[config.mk]
export PLATFORM = ihp-sg13g2
export DESIGN_NAME = fb_port_arbiter_flat
export DESIGN_NICKNAME = d
export VERILOG_FILES = /design/src/rtl/fb_arb_pkg.sv /design/src/rtl/fb_port_arbiter_if.sv /design/src/rtl/fb_arb_ret_pipe.sv /design/src/rtl/fb_port_arbiter.sv /design/src/flat_wrapper.sv
export SDC_FILE = /design/constraint.sdc
export NUM_CORES = 1
export LEC_CHECK = 0
export BUFFER_PORTS_ARGS = -buffer_cell sg13g2_buf_2
export CORE_ASPECT_RATIO = 0.7
export CORE_MARGIN = 30
export CORE_UTILIZATION = 46
export DETAILED_ROUTE_END_ITERATION = 8
export PLACE_DENSITY = 0.82
export SETUP_SLACK_MARGIN = 0.5
export SLEW_MARGIN = 15
export SYNTH_ARGS = -nofsm -noshare
export SYNTH_HDL_FRONTEND = slang
export SYNTH_SLANG_ARGS = --single-unit
[constraint.sdc]
create_clock -name clk -period 1.65 [get_ports clk]
set_clock_uncertainty 0.05 [all_clocks]
set_input_delay 0.2475 -clock clk [delete_from_list [all_inputs] [get_ports clk]]
set_output_delay 0.2475 -clock clk [all_outputs]
set_load 0.005 [all_outputs]
[src/rtl/fb_arb_pkg.sv]
// fb_arb_pkg: shared widths, owner tag type and small helpers for the
// framebuffer port arbiter.
package fb_arb_pkg;

    localparam int unsigned DEF_ADDR_W   = 32'd15;
    localparam int unsigned DEF_DATA_W   = 32'd14;
    localparam int unsigned STARVE_CNT_W = 32'd4;
    localparam int unsigned STATS_W      = 32'd16;
    localparam int unsigned WAIT_W       = 32'd4;

    // Who owns the read data returning from the RAM two cycles after a grant.
    typedef enum logic [1:0] {
        OWN_NONE   = 2'd0,
        OWN_VGA    = 2'd1,
        OWN_CPU_RD = 2'd2
    } owner_t;

    // Tag launched with an access: CPU writes return nothing, so they carry OWN_NONE.
    function automatic owner_t grant_tag(input logic vga_gnt,
                                         input logic cpu_gnt,
                                         input logic cpu_we);
        owner_t tag;
        if (vga_gnt) begin
            tag = OWN_VGA;
        end else if (cpu_gnt && !cpu_we) begin
            tag = OWN_CPU_RD;
        end else begin
            tag = OWN_NONE;
        end
        return tag;
    endfunction

endpackage

[src/rtl/fb_port_arbiter_if.sv]
// fb_port_arbiter_if: requester, return-data and RAM-side signals of the
// framebuffer port arbiter. slave = arbiter side, master = surroundings.
interface fb_port_arbiter_if #(
    parameter int unsigned ADDR_W = fb_arb_pkg::DEF_ADDR_W,
    parameter int unsigned DATA_W = fb_arb_pkg::DEF_DATA_W
);
    logic              vga_req;
    logic [ADDR_W-1:0] vga_addr;
    logic              vga_gnt;
    logic              vga_rvalid;
    logic [DATA_W-1:0] vga_rdata;

    logic              cpu_req;
    logic              cpu_we;
    logic [ADDR_W-1:0] cpu_addr;
    logic [DATA_W-1:0] cpu_wdata;
    logic              cpu_gnt;
    logic              cpu_rvalid;
    logic [DATA_W-1:0] cpu_rdata;

    logic              mem_en;
    logic              mem_we;
    logic [ADDR_W-1:0] mem_addr;
    logic [DATA_W-1:0] mem_wdata;
    logic [DATA_W-1:0] mem_rdata;

    logic              starve_force;

    modport slave (
        input  vga_req, vga_addr, cpu_req, cpu_we, cpu_addr, cpu_wdata, mem_rdata,
        output vga_gnt, vga_rvalid, vga_rdata, cpu_gnt, cpu_rvalid, cpu_rdata,
               mem_en, mem_we, mem_addr, mem_wdata, starve_force
    );

    modport master (
        output vga_req, vga_addr, cpu_req, cpu_we, cpu_addr, cpu_wdata, mem_rdata,
        input  vga_gnt, vga_rvalid, vga_rdata, cpu_gnt, cpu_rvalid, cpu_rdata,
               mem_en, mem_we, mem_addr, mem_wdata, starve_force
    );
endinterface

[src/rtl/fb_arb_ret_pipe.sv]
// fb_arb_ret_pipe: two-stage owner tag pipeline matching the grant -> mem_* ->
// RAM read latency; steers mem_rdata to the owning requester.
module fb_arb_ret_pipe
    import fb_arb_pkg::*;
#(
    parameter int unsigned DATA_W = DEF_DATA_W
) (
    input  logic              clk,
    input  logic              reset,
    input  owner_t            issue_tag,
    input  logic [DATA_W-1:0] mem_rdata,
    output logic              vga_rvalid,
    output logic [DATA_W-1:0] vga_rdata,
    output logic              cpu_rvalid,
    output logic [DATA_W-1:0] cpu_rdata
);

    owner_t tag_s1_r;
    owner_t tag_s2_r;

    // Shift the owner tag along with the access; reset flushes anything in flight.
    always_ff @(posedge clk) begin
        if (reset) begin
            tag_s1_r <= OWN_NONE;
            tag_s2_r <= OWN_NONE;
        end else begin
            tag_s1_r <= issue_tag;
            tag_s2_r <= tag_s1_r;
        end
    end

    // Raise only the owner's rvalid; non-owner data is held at zero, and nothing
    // is returned while reset is asserted.
    always_comb begin
        vga_rvalid = 1'b0;
        cpu_rvalid = 1'b0;
        vga_rdata  = {DATA_W{1'b0}};
        cpu_rdata  = {DATA_W{1'b0}};
        if (reset) begin
            vga_rvalid = 1'b0;
        end else begin
            case (tag_s2_r)
                OWN_VGA: begin
                    vga_rvalid = 1'b1;
                    vga_rdata  = mem_rdata;
                end
                OWN_CPU_RD: begin
                    cpu_rvalid = 1'b1;
                    cpu_rdata  = mem_rdata;
                end
                default: begin
                    vga_rvalid = 1'b0;
                end
            endcase
        end
    end

endmodule

[src/rtl/fb_port_arbiter.sv]
// fb_port_arbiter: shares the single-port framebuffer RAM between the VGA
// prefetcher (priority) and the CPU port, with a starvation counter that forces
// a CPU slot after STARVE_LIMIT (1..15) consecutive VGA wins under contention.
// Define FB_ARB_STATS_EN to add the CPU wait / preemption statistics outputs.
module fb_port_arbiter
    import fb_arb_pkg::*;
#(
    parameter int unsigned ADDR_W       = DEF_ADDR_W,
    parameter int unsigned DATA_W       = DEF_DATA_W,
    parameter int unsigned STARVE_LIMIT = 32'd4
) (
    input  logic               clk,
    input  logic               reset,
    fb_port_arbiter_if.slave   bus
`ifdef FB_ARB_STATS_EN
    ,
    output logic [STATS_W-1:0] cpu_wait_cycles,
    output logic [STATS_W-1:0] vga_preempt_cnt,
    output logic [WAIT_W-1:0]  max_cpu_wait
`endif
);

    localparam logic [STARVE_CNT_W-1:0] LIMIT_C    = STARVE_CNT_W'(STARVE_LIMIT);
    localparam logic [STARVE_CNT_W-1:0] CNT_ZERO_C = {STARVE_CNT_W{1'b0}};
    localparam logic [STARVE_CNT_W-1:0] CNT_ONE_C  = {{(STARVE_CNT_W-1){1'b0}}, 1'b1};

    logic [STARVE_CNT_W-1:0] starve_cnt_r;
    logic [STARVE_CNT_W-1:0] starve_cnt_nxt_s;
    logic                    vga_gnt_s;
    logic                    cpu_gnt_s;
    logic                    force_s;
    owner_t                  issue_tag_s;

    logic                    mem_en_r;
    logic                    mem_we_r;
    logic [ADDR_W-1:0]       mem_addr_r;
    logic [DATA_W-1:0]       mem_wdata_r;

    logic                    vga_rvalid_s;
    logic                    cpu_rvalid_s;
    logic [DATA_W-1:0]       vga_rdata_s;
    logic [DATA_W-1:0]       cpu_rdata_s;

    // Starvation counter register.
    always_ff @(posedge clk) begin
        if (reset) begin
            starve_cnt_r <= CNT_ZERO_C;
        end else begin
            starve_cnt_r <= starve_cnt_nxt_s;
        end
    end

    // Grant decision: VGA wins contention until the counter reaches the limit,
    // then the CPU is forced in. The counter only grows while the CPU is waiting
    // behind VGA, so it saturates at the limit and never wraps.
    always_comb begin
        vga_gnt_s        = 1'b0;
        cpu_gnt_s        = 1'b0;
        force_s          = 1'b0;
        starve_cnt_nxt_s = CNT_ZERO_C;
        if (reset) begin
            starve_cnt_nxt_s = CNT_ZERO_C;
        end else if (bus.vga_req && bus.cpu_req) begin
            if (starve_cnt_r >= LIMIT_C) begin
                cpu_gnt_s        = 1'b1;
                force_s          = 1'b1;
                starve_cnt_nxt_s = CNT_ZERO_C;
            end else begin
                vga_gnt_s        = 1'b1;
                starve_cnt_nxt_s = starve_cnt_r + CNT_ONE_C;
            end
        end else if (bus.vga_req) begin
            vga_gnt_s        = 1'b1;
            starve_cnt_nxt_s = CNT_ZERO_C;
        end else if (bus.cpu_req) begin
            cpu_gnt_s        = 1'b1;
            starve_cnt_nxt_s = CNT_ZERO_C;
        end else begin
            starve_cnt_nxt_s = CNT_ZERO_C;
        end
    end

    // Tag that travels with this cycle's access to the return pipeline.
    always_comb begin
        issue_tag_s = grant_tag(vga_gnt_s, cpu_gnt_s, bus.cpu_we);
    end

    // Register the granted access onto the RAM port; idle cycles drop mem_en.
    always_ff @(posedge clk) begin
        if (reset) begin
            mem_en_r    <= 1'b0;
            mem_we_r    <= 1'b0;
            mem_addr_r  <= {ADDR_W{1'b0}};
            mem_wdata_r <= {DATA_W{1'b0}};
        end else begin
            mem_en_r <= vga_gnt_s | cpu_gnt_s;
            mem_we_r <= cpu_gnt_s & bus.cpu_we;
            if (vga_gnt_s) begin
                mem_addr_r  <= bus.vga_addr;
                mem_wdata_r <= {DATA_W{1'b0}};
            end else if (cpu_gnt_s) begin
                mem_addr_r  <= bus.cpu_addr;
                mem_wdata_r <= bus.cpu_wdata;
            end else begin
                mem_addr_r  <= {ADDR_W{1'b0}};
                mem_wdata_r <= {DATA_W{1'b0}};
            end
        end
    end

    fb_arb_ret_pipe #(
        .DATA_W (DATA_W)
    ) u_ret_pipe (
        .clk        (clk),
        .reset      (reset),
        .issue_tag  (issue_tag_s),
        .mem_rdata  (bus.mem_rdata),
        .vga_rvalid (vga_rvalid_s),
        .vga_rdata  (vga_rdata_s),
        .cpu_rvalid (cpu_rvalid_s),
        .cpu_rdata  (cpu_rdata_s)
    );

    assign bus.vga_gnt      = vga_gnt_s;
    assign bus.cpu_gnt      = cpu_gnt_s;
    assign bus.starve_force = force_s;
    assign bus.mem_en       = mem_en_r;
    assign bus.mem_we       = mem_we_r;
    assign bus.mem_addr     = mem_addr_r;
    assign bus.mem_wdata    = mem_wdata_r;
    assign bus.vga_rvalid   = vga_rvalid_s;
    assign bus.vga_rdata    = vga_rdata_s;
    assign bus.cpu_rvalid   = cpu_rvalid_s;
    assign bus.cpu_rdata    = cpu_rdata_s;

`ifdef FB_ARB_STATS_EN
    function automatic logic [STATS_W-1:0] sat_inc_stat(input logic [STATS_W-1:0] v);
        return (v == {STATS_W{1'b1}}) ? v : v + {{(STATS_W-1){1'b0}}, 1'b1};
    endfunction

    function automatic logic [WAIT_W-1:0] sat_inc_wait(input logic [WAIT_W-1:0] v);
        return (v == {WAIT_W{1'b1}}) ? v : v + {{(WAIT_W-1){1'b0}}, 1'b1};
    endfunction

    logic [STATS_W-1:0] wait_tot_r;
    logic [STATS_W-1:0] preempt_r;
    logic [WAIT_W-1:0]  wait_run_r;
    logic [WAIT_W-1:0]  wait_max_r;
    logic [WAIT_W-1:0]  wait_run_nxt_s;
    logic               cpu_waiting_s;

    // Length of the CPU's current unbroken wait, including this cycle.
    always_comb begin
        cpu_waiting_s  = bus.cpu_req & ~cpu_gnt_s;
        wait_run_nxt_s = {WAIT_W{1'b0}};
        if (cpu_waiting_s) begin
            wait_run_nxt_s = sat_inc_wait(wait_run_r);
        end else begin
            wait_run_nxt_s = {WAIT_W{1'b0}};
        end
    end

    // Saturating statistics counters.
    always_ff @(posedge clk) begin
        if (reset) begin
            wait_tot_r <= {STATS_W{1'b0}};
            preempt_r  <= {STATS_W{1'b0}};
            wait_run_r <= {WAIT_W{1'b0}};
            wait_max_r <= {WAIT_W{1'b0}};
        end else begin
            wait_run_r <= wait_run_nxt_s;
            if (cpu_waiting_s) begin
                wait_tot_r <= sat_inc_stat(wait_tot_r);
            end
            if (force_s) begin
                preempt_r <= sat_inc_stat(preempt_r);
            end
            if (wait_run_nxt_s > wait_max_r) begin
                wait_max_r <= wait_run_nxt_s;
            end
        end
    end

    assign cpu_wait_cycles = wait_tot_r;
    assign vga_preempt_cnt = preempt_r;
    assign max_cpu_wait    = wait_max_r;
`endif

endmodule

[src/flat_wrapper.sv]
// flat-port wrapper written by rule: the top's interface ports become plain ports
module fb_port_arbiter_flat import fb_arb_pkg::*;
#(
    parameter int unsigned ADDR_W       = DEF_ADDR_W,
    parameter int unsigned DATA_W       = DEF_DATA_W,
    parameter int unsigned STARVE_LIMIT = 32'd4
)
  (clk, reset, bus_vga_req, bus_vga_addr, bus_cpu_req, bus_cpu_we, bus_cpu_addr, bus_cpu_wdata, bus_mem_rdata, bus_vga_gnt, bus_vga_rvalid, bus_vga_rdata, bus_cpu_gnt, bus_cpu_rvalid, bus_cpu_rdata, bus_mem_en, bus_mem_we, bus_mem_addr, bus_mem_wdata, bus_starve_force);
  fb_port_arbiter_if #(.ADDR_W(ADDR_W), .DATA_W(DATA_W)) bus_i ();
  input  logic clk;
  input  logic reset;
  input wire logic [$bits(bus_i.vga_req)-1:0] bus_vga_req;
  input wire logic [$bits(bus_i.vga_addr)-1:0] bus_vga_addr;
  input wire logic [$bits(bus_i.cpu_req)-1:0] bus_cpu_req;
  input wire logic [$bits(bus_i.cpu_we)-1:0] bus_cpu_we;
  input wire logic [$bits(bus_i.cpu_addr)-1:0] bus_cpu_addr;
  input wire logic [$bits(bus_i.cpu_wdata)-1:0] bus_cpu_wdata;
  input wire logic [$bits(bus_i.mem_rdata)-1:0] bus_mem_rdata;
  output wire logic [$bits(bus_i.vga_gnt)-1:0] bus_vga_gnt;
  output wire logic [$bits(bus_i.vga_rvalid)-1:0] bus_vga_rvalid;
  output wire logic [$bits(bus_i.vga_rdata)-1:0] bus_vga_rdata;
  output wire logic [$bits(bus_i.cpu_gnt)-1:0] bus_cpu_gnt;
  output wire logic [$bits(bus_i.cpu_rvalid)-1:0] bus_cpu_rvalid;
  output wire logic [$bits(bus_i.cpu_rdata)-1:0] bus_cpu_rdata;
  output wire logic [$bits(bus_i.mem_en)-1:0] bus_mem_en;
  output wire logic [$bits(bus_i.mem_we)-1:0] bus_mem_we;
  output wire logic [$bits(bus_i.mem_addr)-1:0] bus_mem_addr;
  output wire logic [$bits(bus_i.mem_wdata)-1:0] bus_mem_wdata;
  output wire logic [$bits(bus_i.starve_force)-1:0] bus_starve_force;
  assign bus_i.vga_req = bus_vga_req;
  assign bus_i.vga_addr = bus_vga_addr;
  assign bus_i.cpu_req = bus_cpu_req;
  assign bus_i.cpu_we = bus_cpu_we;
  assign bus_i.cpu_addr = bus_cpu_addr;
  assign bus_i.cpu_wdata = bus_cpu_wdata;
  assign bus_i.mem_rdata = bus_mem_rdata;
  assign bus_vga_gnt = bus_i.vga_gnt;
  assign bus_vga_rvalid = bus_i.vga_rvalid;
  assign bus_vga_rdata = bus_i.vga_rdata;
  assign bus_cpu_gnt = bus_i.cpu_gnt;
  assign bus_cpu_rvalid = bus_i.cpu_rvalid;
  assign bus_cpu_rdata = bus_i.cpu_rdata;
  assign bus_mem_en = bus_i.mem_en;
  assign bus_mem_we = bus_i.mem_we;
  assign bus_mem_addr = bus_i.mem_addr;
  assign bus_mem_wdata = bus_i.mem_wdata;
  assign bus_starve_force = bus_i.starve_force;
  fb_port_arbiter #(.ADDR_W(ADDR_W), .DATA_W(DATA_W), .STARVE_LIMIT(STARVE_LIMIT)) u_core (.clk(clk), .reset(reset), .bus(bus_i));
endmodule
==> results of run 1 <==
layout make-up:
type | count | area share
multi-input combinational | 93 | 0.185
clock inverter | 1 | 0.00115
inverter | 20 | 0.0264
tie | 40 | 0.0612
timing repair buffer | 150 | 0.295
sequential | 39 | 0.404
clock buffer | 9 | 0.0275
sequential cells by signal, summed over array words and instances (netlist names):
register                    count
u_core.bus.mem_en               1
u_core.bus.mem_wdata           14
u_core.bus.mem_we               1
u_core.starve_cnt_r             4
u_core.u_ret_pipe.tag_s1_r      2
u_core.u_ret_pipe.tag_s2_r      2
u_core.bus.mem_addr            15
where the power goes:
part	switching (W)	total [W]	internal, W
Combinational	0.0000791	0.000173	0.0000934
Clock	0.000198	0.000399	0.000201
Sequential	0.00000728	0.00133	0.00133
repair_timing:
item | CTS | global route
setup endpoints to repair | 36 | 38
setup buffers | 8 | 5
pin swaps | 18 | 17
gates resized for setup | 11 | 7
routing by layer:
metal | vias up | global-route usage | wire [µm]
Metal1 | 879 | - | -
Metal2 | 668 | 0.151 | 5410
Metal3 | 18 | 0.0923 | 3970
Metal4 | 0 | 0 | 52
Metal5 | - | 0 | 0
kinds of logic after synthesis:
group	synth area share
AND/OR/NAND/NOR	0.226
flip-flops	0.625
XOR/XNOR	0.00475
AO/OA/AOI/OAI	0.0546
buffers and inverters	0.0849
other	0.00475
cells in the mapped netlist:
cell type        instances
sg13g2_a21o_1            1
sg13g2_a21oi_1           1
sg13g2_and2_1           45
sg13g2_buf_16            1
sg13g2_buf_2             5
sg13g2_buf_8             2
sg13g2_dfrbpq_1         39
sg13g2_inv_1            19
sg13g2_inv_8             1
sg13g2_nand2_1           1
sg13g2_nand2b_2          1
sg13g2_nand3_1          15
sg13g2_nor2_1            5
sg13g2_nor2b_1           2
sg13g2_nor2b_2           1
sg13g2_nor3_1            1
sg13g2_nor3_2            2
sg13g2_o21ai_1          16
sg13g2_or4_1             1
sg13g2_tiehi             1
sg13g2_tielo             1
sg13g2_xnor2_1           1
how the worst max path moves through the flow:
| stage | end | slack, ns | cells past startpoint |
|---|---|---|---|
| floorplan | bus_cpu_gnt | 0.70 | 5 |
| global placement | u_core.bus.mem_addr[8] | 0.37 | 6 |
| detailed placement | u_core.bus.mem_addr[12] | 0.33 | 6 |
| CTS | bus_vga_rdata[5] | 0.47 | 5 |
| global route | bus_cpu_rdata[2] | 0.43 | 5 |
| finish | bus_cpu_rdata[4] | 0.49 | 5 |
metrics by stage:
stage,utilization,power [W]
4_1_cts,0.746,0.00191
2_1_floorplan,-,0.00141
3_5_place_dp,0.709,0.00150
6_report,0.762,0.00191
3_3_place_gp,0.709,0.00150
5_1_grt,0.762,0.00196
layout by cell type, fill, tap and decap left out, types with 2 or more instances in the layout:
cell	n
sg13g2_nor2_1	4
sg13g2_dfrbpq_1	35
sg13g2_buf_8	2
sg13g2_dfrbpq_2	4
sg13g2_nor3_2	2
sg13g2_nor2b_1	2
sg13g2_buf_1	17
sg13g2_and2_1	45
sg13g2_inv_1	18
sg13g2_o21ai_1	16
sg13g2_tiehi	39
sg13g2_nand3_1	15
sg13g2_buf_4	10
sg13g2_buf_2	129
sg13g2_inv_2	2
==> flow_summary.toml, run 1 <==
[die]
ioPinCount = 127
fp.dieW_um = 157
design.core.area_um2 = 6230
n_tap_cell = 0
start_util = 0.490
die-height_um = 128
floorplan.rows = 17
floorplan.die_area_um2 = 20200

[placement]
routability_congestion_estimate = 0.590
placed_area_um2 = 4420
numPortBuffers = 126
detailed_place_hpwl_mm = 8.00
dp_slack_ns = 0.327
place_inst = 329

[layout]
count_of_non_filler_cells_in_the_finished_layout = 352
finish.net_count = 416
layout-drive-gt1-share = 0.440
seqCellArea_um2 = 1920
area.growth.synth_to_final_pct = 55.3
diodes_inserted = 0
fin_area_um2 = 4750
final.fill_count = 292
multi_input_comb_area_um2 = 876

[synth]
synth_area_um2 = 3060
netlist_instances = 162
avgSynthCellArea_um2 = 18.9
yosysWarningCount = 1
yosys_top_cell_by_area = "sg13g2_dfrbpq_1"
ys_types = 22
netlist_top_cells_area = "sg13g2_dfrbpq_1, sg13g2_and2_1, sg13g2_o21ai_1"
seq_area_frac_synth = 0.625
synth-seq-cells = 39
synth_top_area_frac = 0.625

[setup_path]
timing.critical_path.buf_inv = 3
timing_worst_setup_path_type = "flop to primary output"
cp_cell_sequence = "inv_2, nor3_2, buf_2, and2_1, buf_2"
critPathArrivalTime_ns = 0.86
reg2reg_to = "u_core.bus.mem_addr[6]"
rrSetupSlack_ns = 0.58
r2r.worst_path.cells = 6
worstSetupStartpointType = "flop"
cpLargestDelayFamily = "buffers and inverters"
cpMostUsedCell = "sg13g2_buf_2"
startpoint = "u_core.u_ret_pipe.tag_s2_r[1]"
cpPeakStageDelay_ns = 0.20
timing.critical_path.fanout_max = 7
critical_path.slowest_cell = "sg13g2_dfrbpq_2"
cp_data_required_time_ns = 1.35
worst_reg2reg_path_startpoint = "u_core.starve_cnt_r[3]"
endpoint_kind = "primary output"

[sta]
timing.setup.tns_ns = 0
maxClockFrequency_ghz = 0.865
final_min_period_over_clock_period = 0.700
finalHoldViolCount = 0
setup_viol = 0
timing.max_slew.rel_slack = 0.937
setup_ws_ns = 0.494
final.hold.worst_slack_ns = 0.112
period_minus_slack_ns = 1.16
rsz_0062_raised_after_global_routing = "true"
drv_fanout = 0
max_slew.worst_pin.slew_ns = 0.158
finalMaxSlewViolations = 0

[worst_hold_path]
whs_endpoint = "u_core.u_ret_pipe.tag_s1_r[1]"
hold_class = "input port to flop"
worst_hold_path.num_cells = 2
hold_path_startpoint = "bus_cpu_we"

[global_route]
antenna_violations_before_repair = 0
grt_overflow_total = 0
grt_max_degree = 9
grt_resource_usage_total = 0.0592
first_global_vias = 1526
wire_length_of_the_first_global_routing_pass_mm = 12.1

[clock_network]
cts_made_buffers = 9
cts.hold.buffers_added = 0
clk-insertion-delay-late_ns = 0.22
cts_tree = "done"
cts_max_level = 3
register_clock_pin_slew_on_the_reported_worst_setup_and_hold_paths_ns = 0.04
clock_tree.buffer_depth = 2
cts.sinks = 39
cts-root-buf = "sg13g2_buf_4"

[pwr]
power_per_cell_area_nw_per_um2 = 401
power.ir.vdd_worst_v = 0.00435
leakagePower_nw = 124

[routing]
drt_pass1_iterations = 4
ant_nets = 0
routedWlPerCell_um = 26.8
via_count = 1565
initialDrtViolationCount = 62
detail_route.drc_violations = 0
via_per_inst = 4.45
detail_route.wirelength_mm = 9.42

[status]
run_status = "complete, no violations"

[run]
cap_violations = 0
No activity file was read; power rests on OpenSTA's default activity.
==> run 2: changes to the inputs <==
CORE_UTILIZATION = 39   (was 46)
PLACE_DENSITY = 0.74   (was 0.82)
clock period = 0.93 ns   (was 1.65 ns; I/O delays follow)
==> run 2 against run 1 <==
The run now ends with negative hold slack, negative setup slack unresolved; largest cell class unchanged; clock power grew 100%; non-clock buffer count grew 2; worst hold slack lost 0.12 ns; flip-flop and latch count is the same; power grew 83%.
==> flow_summary.toml, run 2 (synthesis gave the netlist of run 1 again) <==
[status]
run_status = "finished, violations left"
violations = "negative hold slack, negative setup slack"

[routing]
detail_route.wirelength_mm = 9.50
via_count = 1533
drt_pass1_iterations = 4
routedWlPerCell_um = 26.4
wl_metal3_mm = 5.04
ant_nets = 0
detail_route.drc_violations = 0
metal4_wirelength_um = 70
top_layer = "Metal4"
via_per_inst = 4.26
initialDrtViolationCount = 80
wire_length_the_detailed_router_placed_on_metal2_mm = 4.38

[layout]
layout-drive-gt1-share = 0.458
most-common-layout-cells = "sg13g2_buf_2, sg13g2_and2_1, sg13g2_tiehi, sg13g2_dfrbpq_1, sg13g2_inv_1"
finish.net_count = 418
number_of_flip_flops_in_the_largest_register = 15
diodes_inserted = 0
area.growth.synth_to_final_pct = 59.8
final_common_cell = "sg13g2_buf_2"
fin_area_um2 = 4880

[global_route]
first_global_vias = 1659
grt_resource_usage_total = 0.0574
grt_overflow_total = 0
antenna_violations_before_repair = 0
wire_length_of_the_first_global_routing_pass_mm = 13.1
grt_max_degree = 9

[clock_network]
cts_max_level = 3
cts-root-buf = "sg13g2_buf_4"
register_clock_pin_slew_on_the_reported_worst_setup_and_hold_paths_ns = 0.04
clock_tree.buffer_depth = 2
cts.sinks = 39
cts_made_buffers = 9
clk-insertion-delay-late_ns = 0.23
cts_tree = "done"

[sta]
drv_fanout = 0
rsz_0062_raised_after_global_routing = "true"
final.hold.worst_slack_ns = -0.00958
setup_ws_ns = -0.174
finalMaxSlewViolations = 0
timing.max_slew.rel_slack = 0.927
finalHoldViolCount = 1
final_min_period_over_clock_period = 1.19
max_slew.worst_pin.slew_ns = 0.182
maxClockFrequency_ghz = 0.906
period_minus_slack_ns = 1.10
setup_viol = 44

[setup_path]
startpoint = "u_core.u_ret_pipe.tag_s2_r[1]"
cp_cell_sequence = "inv_2, nor3_2, buf_2, and2_1, buf_2"
critical_path.slowest_cell = "sg13g2_dfrbpq_2"
critPathArrivalTime_ns = 0.91
cpMostUsedCell = "sg13g2_buf_2"
cpLargestDelayFamily = "buffers and inverters"
worstSetupStartpointType = "flop"
timing.critical_path.buf_inv = 3
cpPeakStageDelay_ns = 0.20
worst_reg2reg_path_startpoint = "u_core.starve_cnt_r[2]"
cp_data_required_time_ns = 0.74
timing_worst_setup_path_type = "flop to primary output"
timing.critical_path.fanout_max = 4
endpoint_kind = "primary output"

[placement]
detailed_place_hpwl_mm = 8.22
numPortBuffers = 126
placed_area_um2 = 4560
routability_congestion_estimate = 0.622
dp_slack_ns = -0.0366

[pwr]
power_per_cell_area_nw_per_um2 = 716
leakagePower_nw = 201
power.ir.vdd_worst_v = 0.00505

[die]
floorplan.rows = 19
floorplan.die_area_um2 = 22200
fp.dieW_um = 166
ioPinCount = 127
start_util = 0.405
n_tap_cell = 0
die-height_um = 134
design.core.area_um2 = 7550

[worst_hold_path]
hold_path_startpoint = "bus_cpu_we"
hold_class = "input port to flop"

[run]
cap_violations = 0
## run 2: path summary, 6_finish.rpt
path | end | cells after the start | slack [ns]
worst max-delay path | bus_cpu_rdata[0] | 5 | -0.17
worst min-delay path | u_core.u_ret_pipe.tag_s1_r[1] | 2 | -0.01
worst min register to register | u_core.u_ret_pipe.tag_s2_r[0] | 1 | 0.22
worst max register to register | u_core.bus.mem_addr[1] | 7 | -0.06
## run 2: routing by layer
layer   global-route usage  vias up
Metal5                   0        -
Metal1                   -      889
Metal2               0.117      631
Metal3               0.112       13
Metal4                   0        0
## run 2: where the power goes
part / switching, W / internal (W)
Clock: 0.000377 / 0.000430
Combinational: 0.000143 / 0.000178
Sequential: 0.0000135 / 0.00235
## run 2: repair_timing
| item | in CTS | in global routing |
|---|---|---|
| gates resized for setup | 12 | 4 |
| gates cloned | 0 | 0 |
| hold endpoints to repair | 5 | 13 |
| pin swaps | 14 | 8 |
| setup buffers | 6 | 1 |
| endpoints found under the setup margin | 100 | 101 |
## run 2: cell type report
class	count	area, µm²
sequential	39	1920
fill	391	2670
clock inverter	1	5.44
timing repair buffer	152	1490
multi-input combinational	93	882
inverter	20	125
tie	40	290
clock buffer	15	174
## run 2: metrics by stage
step / cells / setup TNS (ns) / total power (W) / util / hold slack [ns]
after floorplan: 200 / 0 / 0.00251 / - / 0.142
after global placement: 337 / -0.0141 / 0.00269 / 0.604 / 0.205
after detailed placement: 337 / -0.364 / 0.00270 / 0.604 / 0.203
after CTS: 359 / -4.65 / 0.00352 / 0.641 / -0.0162
after global routing: 360 / -8.93 / 0.00362 / 0.647 / -0.0306
final: 360 / -5.11 / 0.00349 / 0.647 / -0.00958
